## src/rtl/dcache_ctrl.sv

```systemverilog
// Dcache sequencer between the LSQ and the tagged memory bus: probes for load hits,
// tracks load misses in a tag-keyed MSHR table, writes fills and write-through stores.
module dcache_ctrl #(
  parameter int MSHR_DEPTH = 4,
  parameter int ID_W       = 5
) (
  input  logic            clock,
  input  logic            reset,
  input  logic            lsq_req_valid,
  input  logic            lsq_req_is_store,
  input  logic [63:0]     lsq_req_addr,
  input  logic [63:0]     lsq_req_data,
  input  logic [ID_W-1:0] lsq_req_id,
  output logic            lsq_req_ready,
  output logic            lsq_resp_valid,
  output logic [ID_W-1:0] lsq_resp_id,
  output logic [63:0]     lsq_resp_data,
  output logic [5:0]      dc_rd_idx,
  output logic [54:0]     dc_rd_tag,
  input  logic [63:0]     dc_rd_data,
  input  logic            dc_rd_valid,
  output logic            dc_wrA_en,
  output logic [5:0]      dc_wrA_idx,
  output logic [54:0]     dc_wrA_tag,
  output logic [63:0]     dc_wrA_data,
  output logic            dc_wrB_en,
  output logic [5:0]      dc_wrB_idx,
  output logic [54:0]     dc_wrB_tag,
  output logic [63:0]     dc_wrB_data,
  output logic [1:0]      proc2mem_command,
  output logic [63:0]     proc2mem_addr,
  output logic [63:0]     proc2mem_data,
  input  logic [3:0]      mem2proc_response,
  input  logic [63:0]     mem2proc_data,
  input  logic [3:0]      mem2proc_tag
);
  localparam int IDX_W = (MSHR_DEPTH > 1) ? $clog2(MSHR_DEPTH) : 1;
  localparam int CNT_W = $clog2(MSHR_DEPTH + 1);

  typedef enum logic {IDLE, RETRY} state_t;
  state_t state, state_n;

  logic [MSHR_DEPTH-1:0]           m_vld, m_stale;
  logic [MSHR_DEPTH-1:0][60:0]     m_line;
  logic [MSHR_DEPTH-1:0][ID_W-1:0] m_id;
  logic [MSHR_DEPTH-1:0][3:0]      m_tag;

  logic            rt_store;
  logic [60:0]     rt_line;
  logic [63:0]     rt_data;
  logic [ID_W-1:0] rt_id;

  logic             fill_hit;
  logic [IDX_W-1:0] fill_sel, free_sel;
  logic [CNT_W-1:0] m_cnt;
  logic             accept, issue, done, cmd_store;
  logic [60:0]      req_line, cmd_line;
  logic [63:0]      cmd_data;
  logic [ID_W-1:0]  cmd_id;
  logic             unused_ok;

  assign unused_ok = ^lsq_req_addr[2:0];
  assign req_line  = lsq_req_addr[63:3];

  always_comb begin
    fill_hit = 1'b0;
    fill_sel = '0;
    free_sel = '0;
    m_cnt    = '0;
    for (int i = 0; i < MSHR_DEPTH; i++) begin
      m_cnt = m_cnt + CNT_W'(m_vld[i]);
      if (m_vld[i] && mem2proc_tag != 4'd0 && m_tag[i] == mem2proc_tag) begin
        fill_hit = 1'b1;
        fill_sel = IDX_W'(i);
      end
    end
    // entry being filled this cycle stays busy until next cycle
    for (int i = MSHR_DEPTH - 1; i >= 0; i--)
      if (!m_vld[i]) free_sel = IDX_W'(i);
  end

  assign lsq_req_ready = !reset && state == IDLE && m_cnt < CNT_W'(MSHR_DEPTH) && !fill_hit;
  assign accept        = lsq_req_valid && lsq_req_ready;

  assign dc_rd_idx = lsq_req_addr[8:3];
  assign dc_rd_tag = lsq_req_addr[63:9];

  assign dc_wrA_en   = accept && lsq_req_is_store;
  assign dc_wrA_idx  = lsq_req_addr[8:3];
  assign dc_wrA_tag  = lsq_req_addr[63:9];
  assign dc_wrA_data = lsq_req_data;

  assign dc_wrB_en   = !reset && fill_hit && !m_stale[fill_sel];
  assign dc_wrB_idx  = m_line[fill_sel][5:0];
  assign dc_wrB_tag  = m_line[fill_sel][60:6];
  assign dc_wrB_data = mem2proc_data;

  always_comb begin
    state_n   = state;
    issue     = 1'b0;
    cmd_store = lsq_req_is_store;
    cmd_line  = req_line;
    cmd_data  = lsq_req_data;
    cmd_id    = lsq_req_id;
    if (!reset) begin
      case (state)
        IDLE: begin
          issue = accept && (lsq_req_is_store || !dc_rd_valid);
          if (issue && mem2proc_response == 4'd0) state_n = RETRY;
        end
        RETRY: begin
          cmd_store = rt_store;
          cmd_line  = rt_line;
          cmd_data  = rt_data;
          cmd_id    = rt_id;
          // a store completion would collide with the fill response, so hold it a cycle
          issue = !(rt_store && fill_hit);
          if (issue && mem2proc_response != 4'd0) state_n = IDLE;
        end
        default: state_n = IDLE;
      endcase
    end
  end

  assign done             = issue && mem2proc_response != 4'd0;
  assign proc2mem_command = !issue ? 2'd0 : (cmd_store ? 2'd2 : 2'd1);
  assign proc2mem_addr    = {cmd_line, 3'b000};
  assign proc2mem_data    = cmd_data;

  always_ff @(posedge clock) begin
    if (reset) begin
      state          <= IDLE;
      m_vld          <= '0;
      m_stale        <= '0;
      lsq_resp_valid <= 1'b0;
    end else begin
      state          <= state_n;
      lsq_resp_valid <= 1'b0;
      if (fill_hit) begin
        m_vld[fill_sel] <= 1'b0;
        lsq_resp_valid  <= 1'b1;
        lsq_resp_id     <= m_id[fill_sel];
        lsq_resp_data   <= mem2proc_data;
      end
      if (accept && lsq_req_is_store) begin
        for (int i = 0; i < MSHR_DEPTH; i++)
          if (m_vld[i] && m_line[i] == req_line) m_stale[i] <= 1'b1;
      end
      if (accept && !lsq_req_is_store && dc_rd_valid) begin
        lsq_resp_valid <= 1'b1;
        lsq_resp_id    <= lsq_req_id;
        lsq_resp_data  <= dc_rd_data;
      end
      if (done && cmd_store) begin
        lsq_resp_valid <= 1'b1;
        lsq_resp_id    <= cmd_id;
        lsq_resp_data  <= cmd_data;
      end
      if (done && !cmd_store) begin
        m_vld[free_sel]   <= 1'b1;
        m_stale[free_sel] <= 1'b0;
        m_line[free_sel]  <= cmd_line;
        m_id[free_sel]    <= cmd_id;
        m_tag[free_sel]   <= mem2proc_response;
      end
      if (state == IDLE && issue && !done) begin
        rt_store <= cmd_store;
        rt_line  <= cmd_line;
        rt_data  <= cmd_data;
        rt_id    <= cmd_id;
      end
    end
  end
endmodule

```

## config.mk

```make
export PLATFORM = ihp-sg13g2
export DESIGN_NAME = dcache_ctrl
export DESIGN_NICKNAME = d
export VERILOG_FILES = /design/src/rtl/dcache_ctrl.sv
export SDC_FILE = /design/constraint.sdc
export NUM_CORES = 1
export LEC_CHECK = 0
export BUFFER_PORTS_ARGS = -buffer_cell sg13g2_buf_2
export CORE_UTILIZATION = 45
export DETAILED_ROUTE_END_ITERATION = 7
export PLACE_DENSITY = 0.7
export RECOVER_POWER = 25
export SYNTH_ARGS = -nofsm -noshare
export SYNTH_HDL_FRONTEND = slang
export SYNTH_SLANG_ARGS = --single-unit
```

## constraint.sdc

```tcl
create_clock -name clock -period 5 [get_ports clock]
set_input_delay 1.5 -clock clock [delete_from_list [all_inputs] [get_ports clock]]
set_output_delay 1.5 -clock clock [all_outputs]
set_load 0.1 [all_outputs]
```

[Yosys cells after proc, flatten, opt, wreduce, memory -nomap -nowiden]
Cells that the tools add are included.
Word-level totals
  bits in writable memories: 0
  input port bits: 274
  latch bits: 0
  bits in read-only memories: 0
  logic and storage cells: 157
  memories: 0
  output and inout bits: 514
  flip-flop bits (word level): 490
Cells by class
  equality and inequality tests: 8
  reduce and logical (&&, ||, !) cells: 48
  $lt $le $gt $ge: 5
  shifts and indexed selects: 0
  $mul: 0
  bitwise logic cells: 7
  add/subtract/negate cells: 3
  multiplexer cells: 64
  div/mod/pow operators: 0
Operator list (number)
  two-way mux 64 bit: 5
  bitwise mux 244 bit: 1
  == test 61 bit: 4
  two-way mux 61 bit: 4
  binary-select mux 61 bit (select 2 bit): 1
  demux 61 bit (select 2 bit): 1
  two-way mux 5 bit: 7
  logical AND 1 bit: 32
  two-way mux 4 bit: 7
  bitwise mux 20 bit: 1
  two-way mux 1 bit: 20
  bitwise mux 16 bit: 1
  == test 4 bit: 4
  two-way mux 2 bit: 8
  binary-select mux 5 bit (select 2 bit): 1
  demux 5 bit (select 2 bit): 1
  bitwise AND 4 bit: 2
  demux 4 bit (select 2 bit): 1
  zero test 1 bit: 8
  inverter 4 bit: 2
  nonzero test 4 bit: 2
  less-than comparator 2 x 3 -> 1 bit (second input constant): 2
  AND reduction 2 bit: 3
  demux 1 bit (select 2 bit): 2
  other kinds (12): 15

[Logic depth before layout (Yosys ltp)]
Gate-level depths: netlist (run 1).
  depth after elaboration: 17
  depth in mapped cells: 14
  depth with buffers taken out: 8

[Least setup slack after synthesis (run 1)]
OpenSTA, ideal clock, no wires.
  path type: in2out
  from: input mem2proc_tag[1]
  to: output lsq_req_ready
  setup slack: 0.012 ns
  arrival time: 3.488 ns
  cell stages on the path: 9
  buffers on the path: 3
  required time: 3.500 ns
  cells stage by stage: buf_8 -> nor3_2 -> nor3_1 -> o21ai_1 -> and2_1 -> buf_2 -> buf_2 -> nand2_1 -> nor4_1
Between the ends
  longest elaborated chain between the ends: 9
  elaborated cells on any way between the ends: 19
  classes of those cells: 4 x eq/ne; 4 x mux; 11 x reduce/logical
Ends and longest elaborated chain
  from (decl): RTL line 35  | input logic [3:0] mem2proc_tag
  nonzero test 4 bit: RTL line 72  | if (m_vld[i] && mem2proc_tag != 4'd0 && m_tag[i] == mem2proc_tag) begin
  logical AND 1 bit (2 in a row): RTL line 72
  two-way mux 1 bit (3 in a row): RTL line 72
  two-way mux 1 bit *: RTL line 72
  zero test 1 bit *: RTL line 82  | assign lsq_req_ready = !reset && state == IDLE && m_cnt < CNT_W'(MSHR_DEPTH) && !fill_hit;
  logical AND 1 bit *: RTL line 82
  to (decl): RTL line 14  | output logic lsq_req_ready,
Every way passes the cells marked *; elsewhere a longest branch is shown, timed or not.

[Final worst setup path (run 1)]
  from: input mem2proc_tag[3]
  to: output dc_wrA_en
Between the ends
  longest elaborated chain between the ends: 11
  elaborated cells on any way between the ends: 21
  classes of those cells: 4 x eq/ne; 4 x mux; 13 x reduce/logical
Ends and longest elaborated chain
  nonzero test 4 bit: RTL line 72
  logical AND 1 bit (2 in a row): RTL line 72
  two-way mux 1 bit (3 in a row): RTL line 72
  two-way mux 1 bit *: RTL line 72
  zero test 1 bit *: RTL line 82
  logical AND 1 bit *: RTL line 82
  logical AND 1 bit *: RTL line 83  | assign accept = lsq_req_valid && lsq_req_ready;
  logical AND 1 bit *: RTL line 88  | assign dc_wrA_en = accept && lsq_req_is_store;
  to (decl): RTL line 22  | output logic dc_wrA_en,
Marks and branches as above.

==> results of run 1 <==
routing by layer:
metal	global-route usage [%]	vias to the layer above	routed length [um]
Metal4	0.507	35	5710
Metal3	22.8	757	67500
Metal2	30.9	10466	71000
Metal1	-	10953	-
Metal5	0.145	-	679
power breakdown:
group	switching [mW]	internal, mW	total (mW)
sequential	0.251	6.01	6.26
combinational	2.21	1.03	3.23
clock	1.23	2.38	3.61
total	3.68	9.42	13.1
through the flow:
stage          instance area [um2]  util (%)  worst slack, ps  total power, mW  hold WS [ps]
6_report                     63100      57.6              212             13.1           290
5_1_grt                      63100      57.6             93.9             13.4           297
4_1_cts                      63400      57.9              257             13.1           289
3_5_place_dp                 59700      54.5              258             9.55           282
3_3_place_gp                 59700      54.5              270             9.53           273
2_1_floorplan                53700         -             12.1             8.37           262
cells by family (layout without fill, tap and decap cells):
kind of cell,count (synthesis),in the layout
AND/OR/NAND/NOR,293,293
other,2,493
AO/OA/AOI/OAI,521,521
buffers and inverters,644,1184
flip-flops,490,490
multiplexers,522,522
XOR/XNOR,183,183
cell type report:
cell class	instances	area (um2)	share of cell area (%)
Sequential cell	490	24000	38.0
Multi-Input combinational cell	1519	20100	31.9
Timing Repair Buffer	1007	11100	17.6
Clock buffer	82	3720	5.90
Tie cell	493	3580	5.67
Inverter	95	517	0.820
placed cells by master (no fill, tap or decap), types with 88 or more instances in the layout:
cell / Yosys / layout
a21oi_1: 90 / 91
a22oi_1: 213 / 213
buf_1: 428 / 379
buf_16: 16 / 152
buf_2: 48 / 546
dfrbpq_1: 490 / 490
inv_1: 94 / 95
mux2_1: 522 / 522
o21ai_1: 199 / 199
tiehi: 1 / 490
xnor2_1: 95 / 95
xor2_1: 88 / 88
how the worst max path moves through the flow:
| stage | end | depth (start not counted) |
|---|---|---|
| floorplan | lsq_req_ready | 9 |
| global placement | dc_wrA_en | 9 |
| detailed placement | dc_wrA_en | 9 |
| CTS | dc_wrA_en | 9 |
| global route | dc_wrA_en | 9 |
| finish | dc_wrA_en | 9 |
critical path, cell delays in order:
cell	delay (ps)
buf_2	120
nor3_2	120
nor3_1	60
o21ai_1	210
buf_1	230
buf_1	230
and3_1	250
and3_1	290
buf_2	280
sequential cells by signal, indices dropped and copies added (netlist names):
name / cells
lsq_resp_data: 64
m_stale: 4
m_line: 244
rt_line: 61
rt_store: 1
lsq_resp_valid: 1
lsq_resp_id: 5
m_tag: 16
rt_data: 64
m_id: 20
m_vld: 4
rt_id: 5
state: 1
==> impl_metrics.ini, run 1 <==
[run_status]
status = finished with violations
violations = fanout limit

[setup_path]
cp_max_fo = 7
r2r-start = m_vld[1]
required_ps = 3500
cp_data_arrival_time_ps = 3290
timing.rr.end = m_line[167]
crit_path_start_kind = input port
reg2reg_depth = 10
critPathKind = input port to output pin
cp-end-kind = output pin
crit_path_start = mem2proc_tag[3]
r2r_setup_slack_ps = 1760

[clock_tree]
clk_pin_slew_ps = 20
cts-hold-fix-buffers = 0
cts_tree = done
clk_latency_ps = 340
htree_levels = 4
cts-resized-gates = 0
clockRootBuffer = buf_16
clk_path_buf_depth = 3
cts_buffers = 79
cts_setup_buffers = 0
clock_sinks = 490

[min_path]
hold_path_depth = 2
min_path_type = flop to flop
worst_hold_path.endpoint = m_stale[0]
hp-start = m_stale[0]

[die]
row_count = 87
die_area_um2 = 136000
fp.dieW_um = 369
taps = 0
core-area_um2 = 110000
die-height_um = 369
start_util_pct = 45.8
ioPinCount = 788

[synth]
yosysMostFrequentCell = mux2_1
ys_types = 34
synthSimpleGateAreaFrac_pct = 5.60
synth_commonest_cells = mux2_1, dfrbpq_1, buf_1
synth.top_cells.by_area = dfrbpq_1, mux2_1, buf_1
synth_comb_area_leader = multiplexers
synth-xor-area-share_pct = 5.30
synth_top_cell_by_area = dfrbpq_1
post_synth.cell_area_avg_um2 = 18.9
ys_warn_count = 1
ys_seq_elements = 490
synth-compound-area-share_pct = 10.4
muxShareOfSynthArea_pct = 18.9
synth_top_area_share_pct = 47.9
synth_cells = 2655
synth.yosys.seq_area_share_pct = 47.9
synth_area_um2 = 50200
synth_ff_type = dfrbpq_1

[power_and_ir_drop]
leakagePower_nw = 3370
irDropWorstVdd_mv = 4.74
power.density_nw_per_um2 = 208

[final_layout]
stdcell_count = 3686
diodes = 0
nets = 3959
syn2layout_area_growth_pct = 25.8
fillers = 5760
layout-drive-gt1-share_pct = 19.3

[global_route]
grt_first_pass_wirelength_um = 200000
grt_usage_pct = 13.4
grt-ovfl-total = 0
antenna_found_initial = 0
grt_pass1_vias = 22945
grt_max_degree = 17

[route]
ant_nets = 0
avgRoutedWirePerCell_um = 39.3
viasPerCell = 6.03
drt_first_iter_violations = 1402
routed-via-count = 22211
drc = 0
wl_um = 145000
firstDrtPassIters = 5

[timing]
worst_pin_slew_ps = 1470
clock_skew_ps = 23.4
fmax_ghz = 0.209
drv_fanout = 1
rsz0062_at_grt = false
setup_violations = 0
period_minus_slack_ps = 4790
relSlewSlack_pct = 41.4
min_period_over_period_pct = 95.8
final_max_slew_viol_count = 0
final-hold-violation-count = 0
tns_ps = 0

[place]
placedCellCount = 3604
dp_hpwl_um = 121000
io_buffers = 781
place_congestion = 0.630

[job]
cap_viol_max_count = 0
Note: power is estimated with default switching activity, not from simulation.
==> run 2, diff against run 1 <==
clock period = 5.6 ns   (was 5 ns; I/O delays follow)
==> run 2 against run 1 <==
Against the previous run:
- the run still ends with fanout limit unresolved
- die area unchanged
- non-clock buffer count decreased by 15
- sequential share of layout area increased by 0.52 points
- critical path type unchanged
==> impl_metrics.ini, run 2 (synthesis results as in run 1) <==
[route]
drc = 0
firstDrtPassIters = 5
viasPerCell = 6.06
routed-wl-metal4_um = 6150
metal2Wirelength_um = 70700
avgRoutedWirePerCell_um = 39.5
wl_um = 145000
metal3_length_um = 67600
routed-via-count = 22239
ant_nets = 0
drt_first_iter_violations = 1481

[final_layout]
stdcell_count = 3671
largest_reg_flops = 244
fillers = 5771
syn2layout_area_growth_pct = 24.1
seqCellArea_um2 = 24000
reg_top3 = m_line: 244 flops, lsq_resp_data: 64 flops, rt_data: 64 flops
diodes = 0
regMostFlops = m_line
multi_input_area_um2 = 20100
final_common_cell = buf_2
layout-drive-gt1-share_pct = 21.2
finalCoreUtilization_pct = 56.8
final_cell_mix = buf_2, mux2_1, dfrbpq_1, tiehi, buf_1
nets = 3944

[setup_path]
required_ps = 3920
crit_path_start_kind = input port
cp-end-kind = output pin
r2r-start = m_vld[1]
crit_path_start = mem2proc_tag[3]
cp_max_fo = 8
cp_data_arrival_time_ps = 3650
critPathKind = input port to output pin

[timing]
clock_skew_ps = 6.48
min_period_over_period_pct = 95.1
relSlewSlack_pct = 41.5
drv_fanout = 1
worst_pin_slew_ps = 1470
rsz0062_at_grt = false
final_max_slew_viol_count = 0
tns_ps = 0
final-hold-violation-count = 0
setup_violations = 0
fmax_ghz = 0.188
period_minus_slack_ps = 5330
worst_slack_ps = 272

[min_path]
min_path_type = flop to flop
hp-start = m_stale[3]

[die]
row_count = 87
die-height_um = 369
taps = 0
die_area_um2 = 136000
ioPinCount = 788
start_util_pct = 45.8
core-area_um2 = 110000
fp.dieW_um = 369

[place]
placedCellCount = 3589
place_congestion = 0.633
pre_cts_slack_ps = 438
dp_hpwl_um = 120000
io_buffers = 781

[clock_tree]
clk_pin_slew_ps = 20
clk_path_buf_depth = 3
cts_tree = done
clockRootBuffer = buf_16
htree_levels = 4
clock_sinks = 490
cts_buffers = 79
cts-hold-fix-buffers = 0
cts_setup_buffers = 0
clk_latency_ps = 330
cts-resized-gates = 0

[power_and_ir_drop]
p_sw_share_pct = 28.3
leakagePower_nw = 3400
power.density_nw_per_um2 = 187
p_int_mw = 8.32
p_seq_share_pct = 48.1
p_switching_mw = 3.29
clockPowerShare_pct = 27.9
p_comb_share_pct = 24.0
irDropWorstVdd_mv = 7.07
power_mw = 11.6

[run_status]
status = finished with violations
violations = fanout limit

[job]
cap_viol_max_count = 0

[global_route]
antenna_found_initial = 0
grt_usage_pct = 13.4
grt_max_degree = 17
grt-ovfl-total = 0
grt_pass1_vias = 22834
grt_first_pass_wirelength_um = 201000
[run 2: power groups by stage]
stage / sequential, mW / combinational, mW / clock [mW]
6_report: 5.59 / 2.79 / 3.24
5_1_grt: 5.62 / 2.89 / 3.37
4_1_cts: 5.59 / 2.81 / 3.24
3_5_place_dp: 5.62 / 2.80 / 0
3_3_place_gp: 5.61 / 2.79 / 0
2_1_floorplan: 5.94 / 1.53 / 0
[run 2: layout make-up]
| cell class | count | area share (%) |
|---|---|---|
| sequential | 490 | 38.6 |
| multi-input combinational | 1519 | 32.3 |
| timing repair buffer | 992 | 16.6 |
| clock buffer | 82 | 5.98 |
| tie | 493 | 5.75 |
| inverter | 95 | 0.834 |
[run 2: worst paths after layout]
kind | to | slack [ps] | cells past startpoint
setup / recovery | dc_wrB_tag[30] | 270 | 10
hold / removal | m_stale[3] | 290 | 2
setup reg to reg | m_line[224] | 2040 | 10
hold reg to reg | m_stale[3] | 290 | 2
[run 2: metal layers]
| metal | GRT usage (%) | up-vias | part of all wire [%] |
|---|---|---|---|
| Metal1 | - | 10939 | - |
| Metal5 | 0.0799 | - | 0.29 |
| Metal2 | 31.1 | 10466 | 49 |
| Metal4 | 0.368 | 27 | 4.2 |
| Metal3 | 22.7 | 807 | 47 |
[run 2: per-stage QoR]
stage	cell area (um2)	hold slack [ps]
6_report	62200	292
3_3_place_gp	58700	274
5_1_grt	62200	306
4_1_cts	62500	285
3_5_place_dp	58700	278
2_1_floorplan	53700	262
[run 2: worst max-delay path: stages]
cell and delay [ps]:
buf_1 180, xnor2_1 150, and4_1 190, and2_1 150
buf_1 220, buf_1 280, buf_1 240, a22oi_1 110
o21ai_1 170, buf_2 270
==> run 3, diff against run 2 <==
clock period = 6.35 ns   (was 5.6 ns; I/O delays follow)
==> run 3 against run 2 <==
Against the previous run:
- largest cell class unchanged
- clock skew is 3.9 ps higher
- the flow still finishes with violations (fanout limit)
- via count is 0.66% lower
- design area is 2.4% lower
==> impl_metrics.ini, run 3 (synthesis results as in run 1) <==
[place]
dp_hpwl_um = 120000
placedCellCount = 3589
place_congestion = 0.638
io_buffers = 781
dpl_cell_area_um2 = 57200

[clock_tree]
htree_levels = 4
cts_buffers = 79
clockRootBuffer = buf_16
clk_latency_ps = 340
cts_setup_buffers = 0
cts-hold-fix-buffers = 0
clk_path_buf_depth = 3
clk_pin_slew_ps = 20
cts_tree = done
clock_sinks = 490
cts-resized-gates = 0

[power_and_ir_drop]
p_switching_mw = 2.88
p_sw_share_pct = 28.6
clockPowerShare_pct = 28.4
p_int_mw = 7.16
irDropWorstVdd_mv = 3.42
power.density_nw_per_um2 = 165
p_seq_share_pct = 49.1
p_comb_share_pct = 22.4
leakagePower_nw = 3430

[setup_path]
critPathKind = input port to output pin
cp_max_fo = 8
required_ps = 4450
cp_data_arrival_time_ps = 4130
slowest_stage = nor2_1
crit_family = buffers and inverters
cp-end-kind = output pin
critPathBufInv = 4
slowest_delay_ps = 440
path_cells = buf_1 -> xor2_1 -> nor4_1 -> o21ai_1 -> nor2_1 -> buf_2 -> buf_1 -> a22oi_1 -> o21ai_1 -> buf_2
crit_path_start_kind = input port

[final_layout]
final_common_cell = buf_2
fillers = 5942
nets = 3944
reg_top3 = m_line: 244 flops, lsq_resp_data: 64 flops, rt_data: 64 flops
largest_reg_flops = 244
finalCoreUtilization_pct = 55.5
diodes = 0
regMostFlops = m_line
final_cell_mix = buf_2, mux2_1, dfrbpq_1, tiehi, buf_1
syn2layout_area_growth_pct = 21.2
stdcell_count = 3671
layout-drive-gt1-share_pct = 21.5
final_area_um2 = 60800

[die]
row_count = 87
fp.dieW_um = 369
ioPinCount = 788
taps = 0
core-area_um2 = 110000
die-height_um = 369
die_area_um2 = 136000
start_util_pct = 45.8

[route]
firstDrtPassIters = 5
avgRoutedWirePerCell_um = 39.5
wl_um = 145000
ant_nets = 0
viasPerCell = 6.02
drc = 0
drt_first_iter_violations = 1447
routed-via-count = 22092

[timing]
drv_fanout = 1
relSlewSlack_pct = 54.4
final_max_slew_viol_count = 0
min_period_over_period_pct = 95.0
rsz0062_at_grt = false
tns_ps = 0
fmax_ghz = 0.166
period_minus_slack_ps = 6030
final-hold-violation-count = 0
clock_skew_ps = 10.4
worst_pin_slew_ps = 1140
setup_violations = 0

[run_status]
violations = fanout limit
status = finished with violations

[global_route]
grt-ovfl-total = 0
grt_usage_pct = 13.4
grt_pass1_vias = 22765
grt_first_pass_wirelength_um = 200000
grt_max_degree = 17
antenna_found_initial = 0

[min_path]
min_path_type = flop to flop

[job]
cap_viol_max_count = 0
[run 3: tightest hold or removal path: cells and delay by family, from the launching register on]
kind               cells  cell delay (ps)
AOI/OAI and AO/OA      1               40
and+or+nand+nor        1               30
DFF                    1              170
[run 3: per-stage QoR]
step	power, mW	worst slack [ps]	hold slack, ps
2_1_floorplan	6.59	552	262
6_report	10.0	317	282
5_1_grt	10.3	247	306
3_5_place_dp	7.22	471	277
4_1_cts	10.1	469	284
3_3_place_gp	7.20	475	272
[run 3: final timing paths]
| path | from | endpoint | slack, ps | cells past startpoint |
|---|---|---|---|---|
| min | m_stale[3] | m_stale[3] | 280 | 2 |
| min reg2reg | m_stale[3] | m_stale[3] | 280 | 2 |
| max reg2reg | m_vld[1] | m_line[161] | 2860 | 10 |
| max | mem2proc_tag[3] | dc_wrB_tag[34] | 320 | 10 |
[run 3: final cells by class]
cell class | instances | area, um2 | area share (%)
clock buffer | 82 | 3720 | 6.12
inverter | 95 | 519 | 0.854
multi-input combinational | 1519 | 20100 | 33.1
sequential | 490 | 24000 | 39.5
tie | 493 | 3580 | 5.89
timing repair buffer | 992 | 8820 | 14.5
[run 3: per-layer routing]
| layer | GRT usage, % | vias to the layer above | routed length, um |
|---|---|---|---|
| Metal5 | 0.205 | - | 742 |
| Metal4 | 0.343 | 34 | 5130 |
| Metal3 | 22.6 | 689 | 67200 |
| Metal2 | 31.0 | 10443 | 72000 |
| Metal1 | - | 10926 | - |
[run 3: power by group through the flow]
| stage | sequential, mW | combinational, mW | clock [mW] |
|---|---|---|---|
| global route | 4.96 | 2.34 | 2.97 |
| CTS | 4.93 | 2.27 | 2.86 |
| global placement | 4.95 | 2.25 | 0 |
| finish | 4.93 | 2.25 | 2.86 |
| detailed placement | 4.96 | 2.26 | 0 |
| floorplan | 5.24 | 1.35 | 0 |
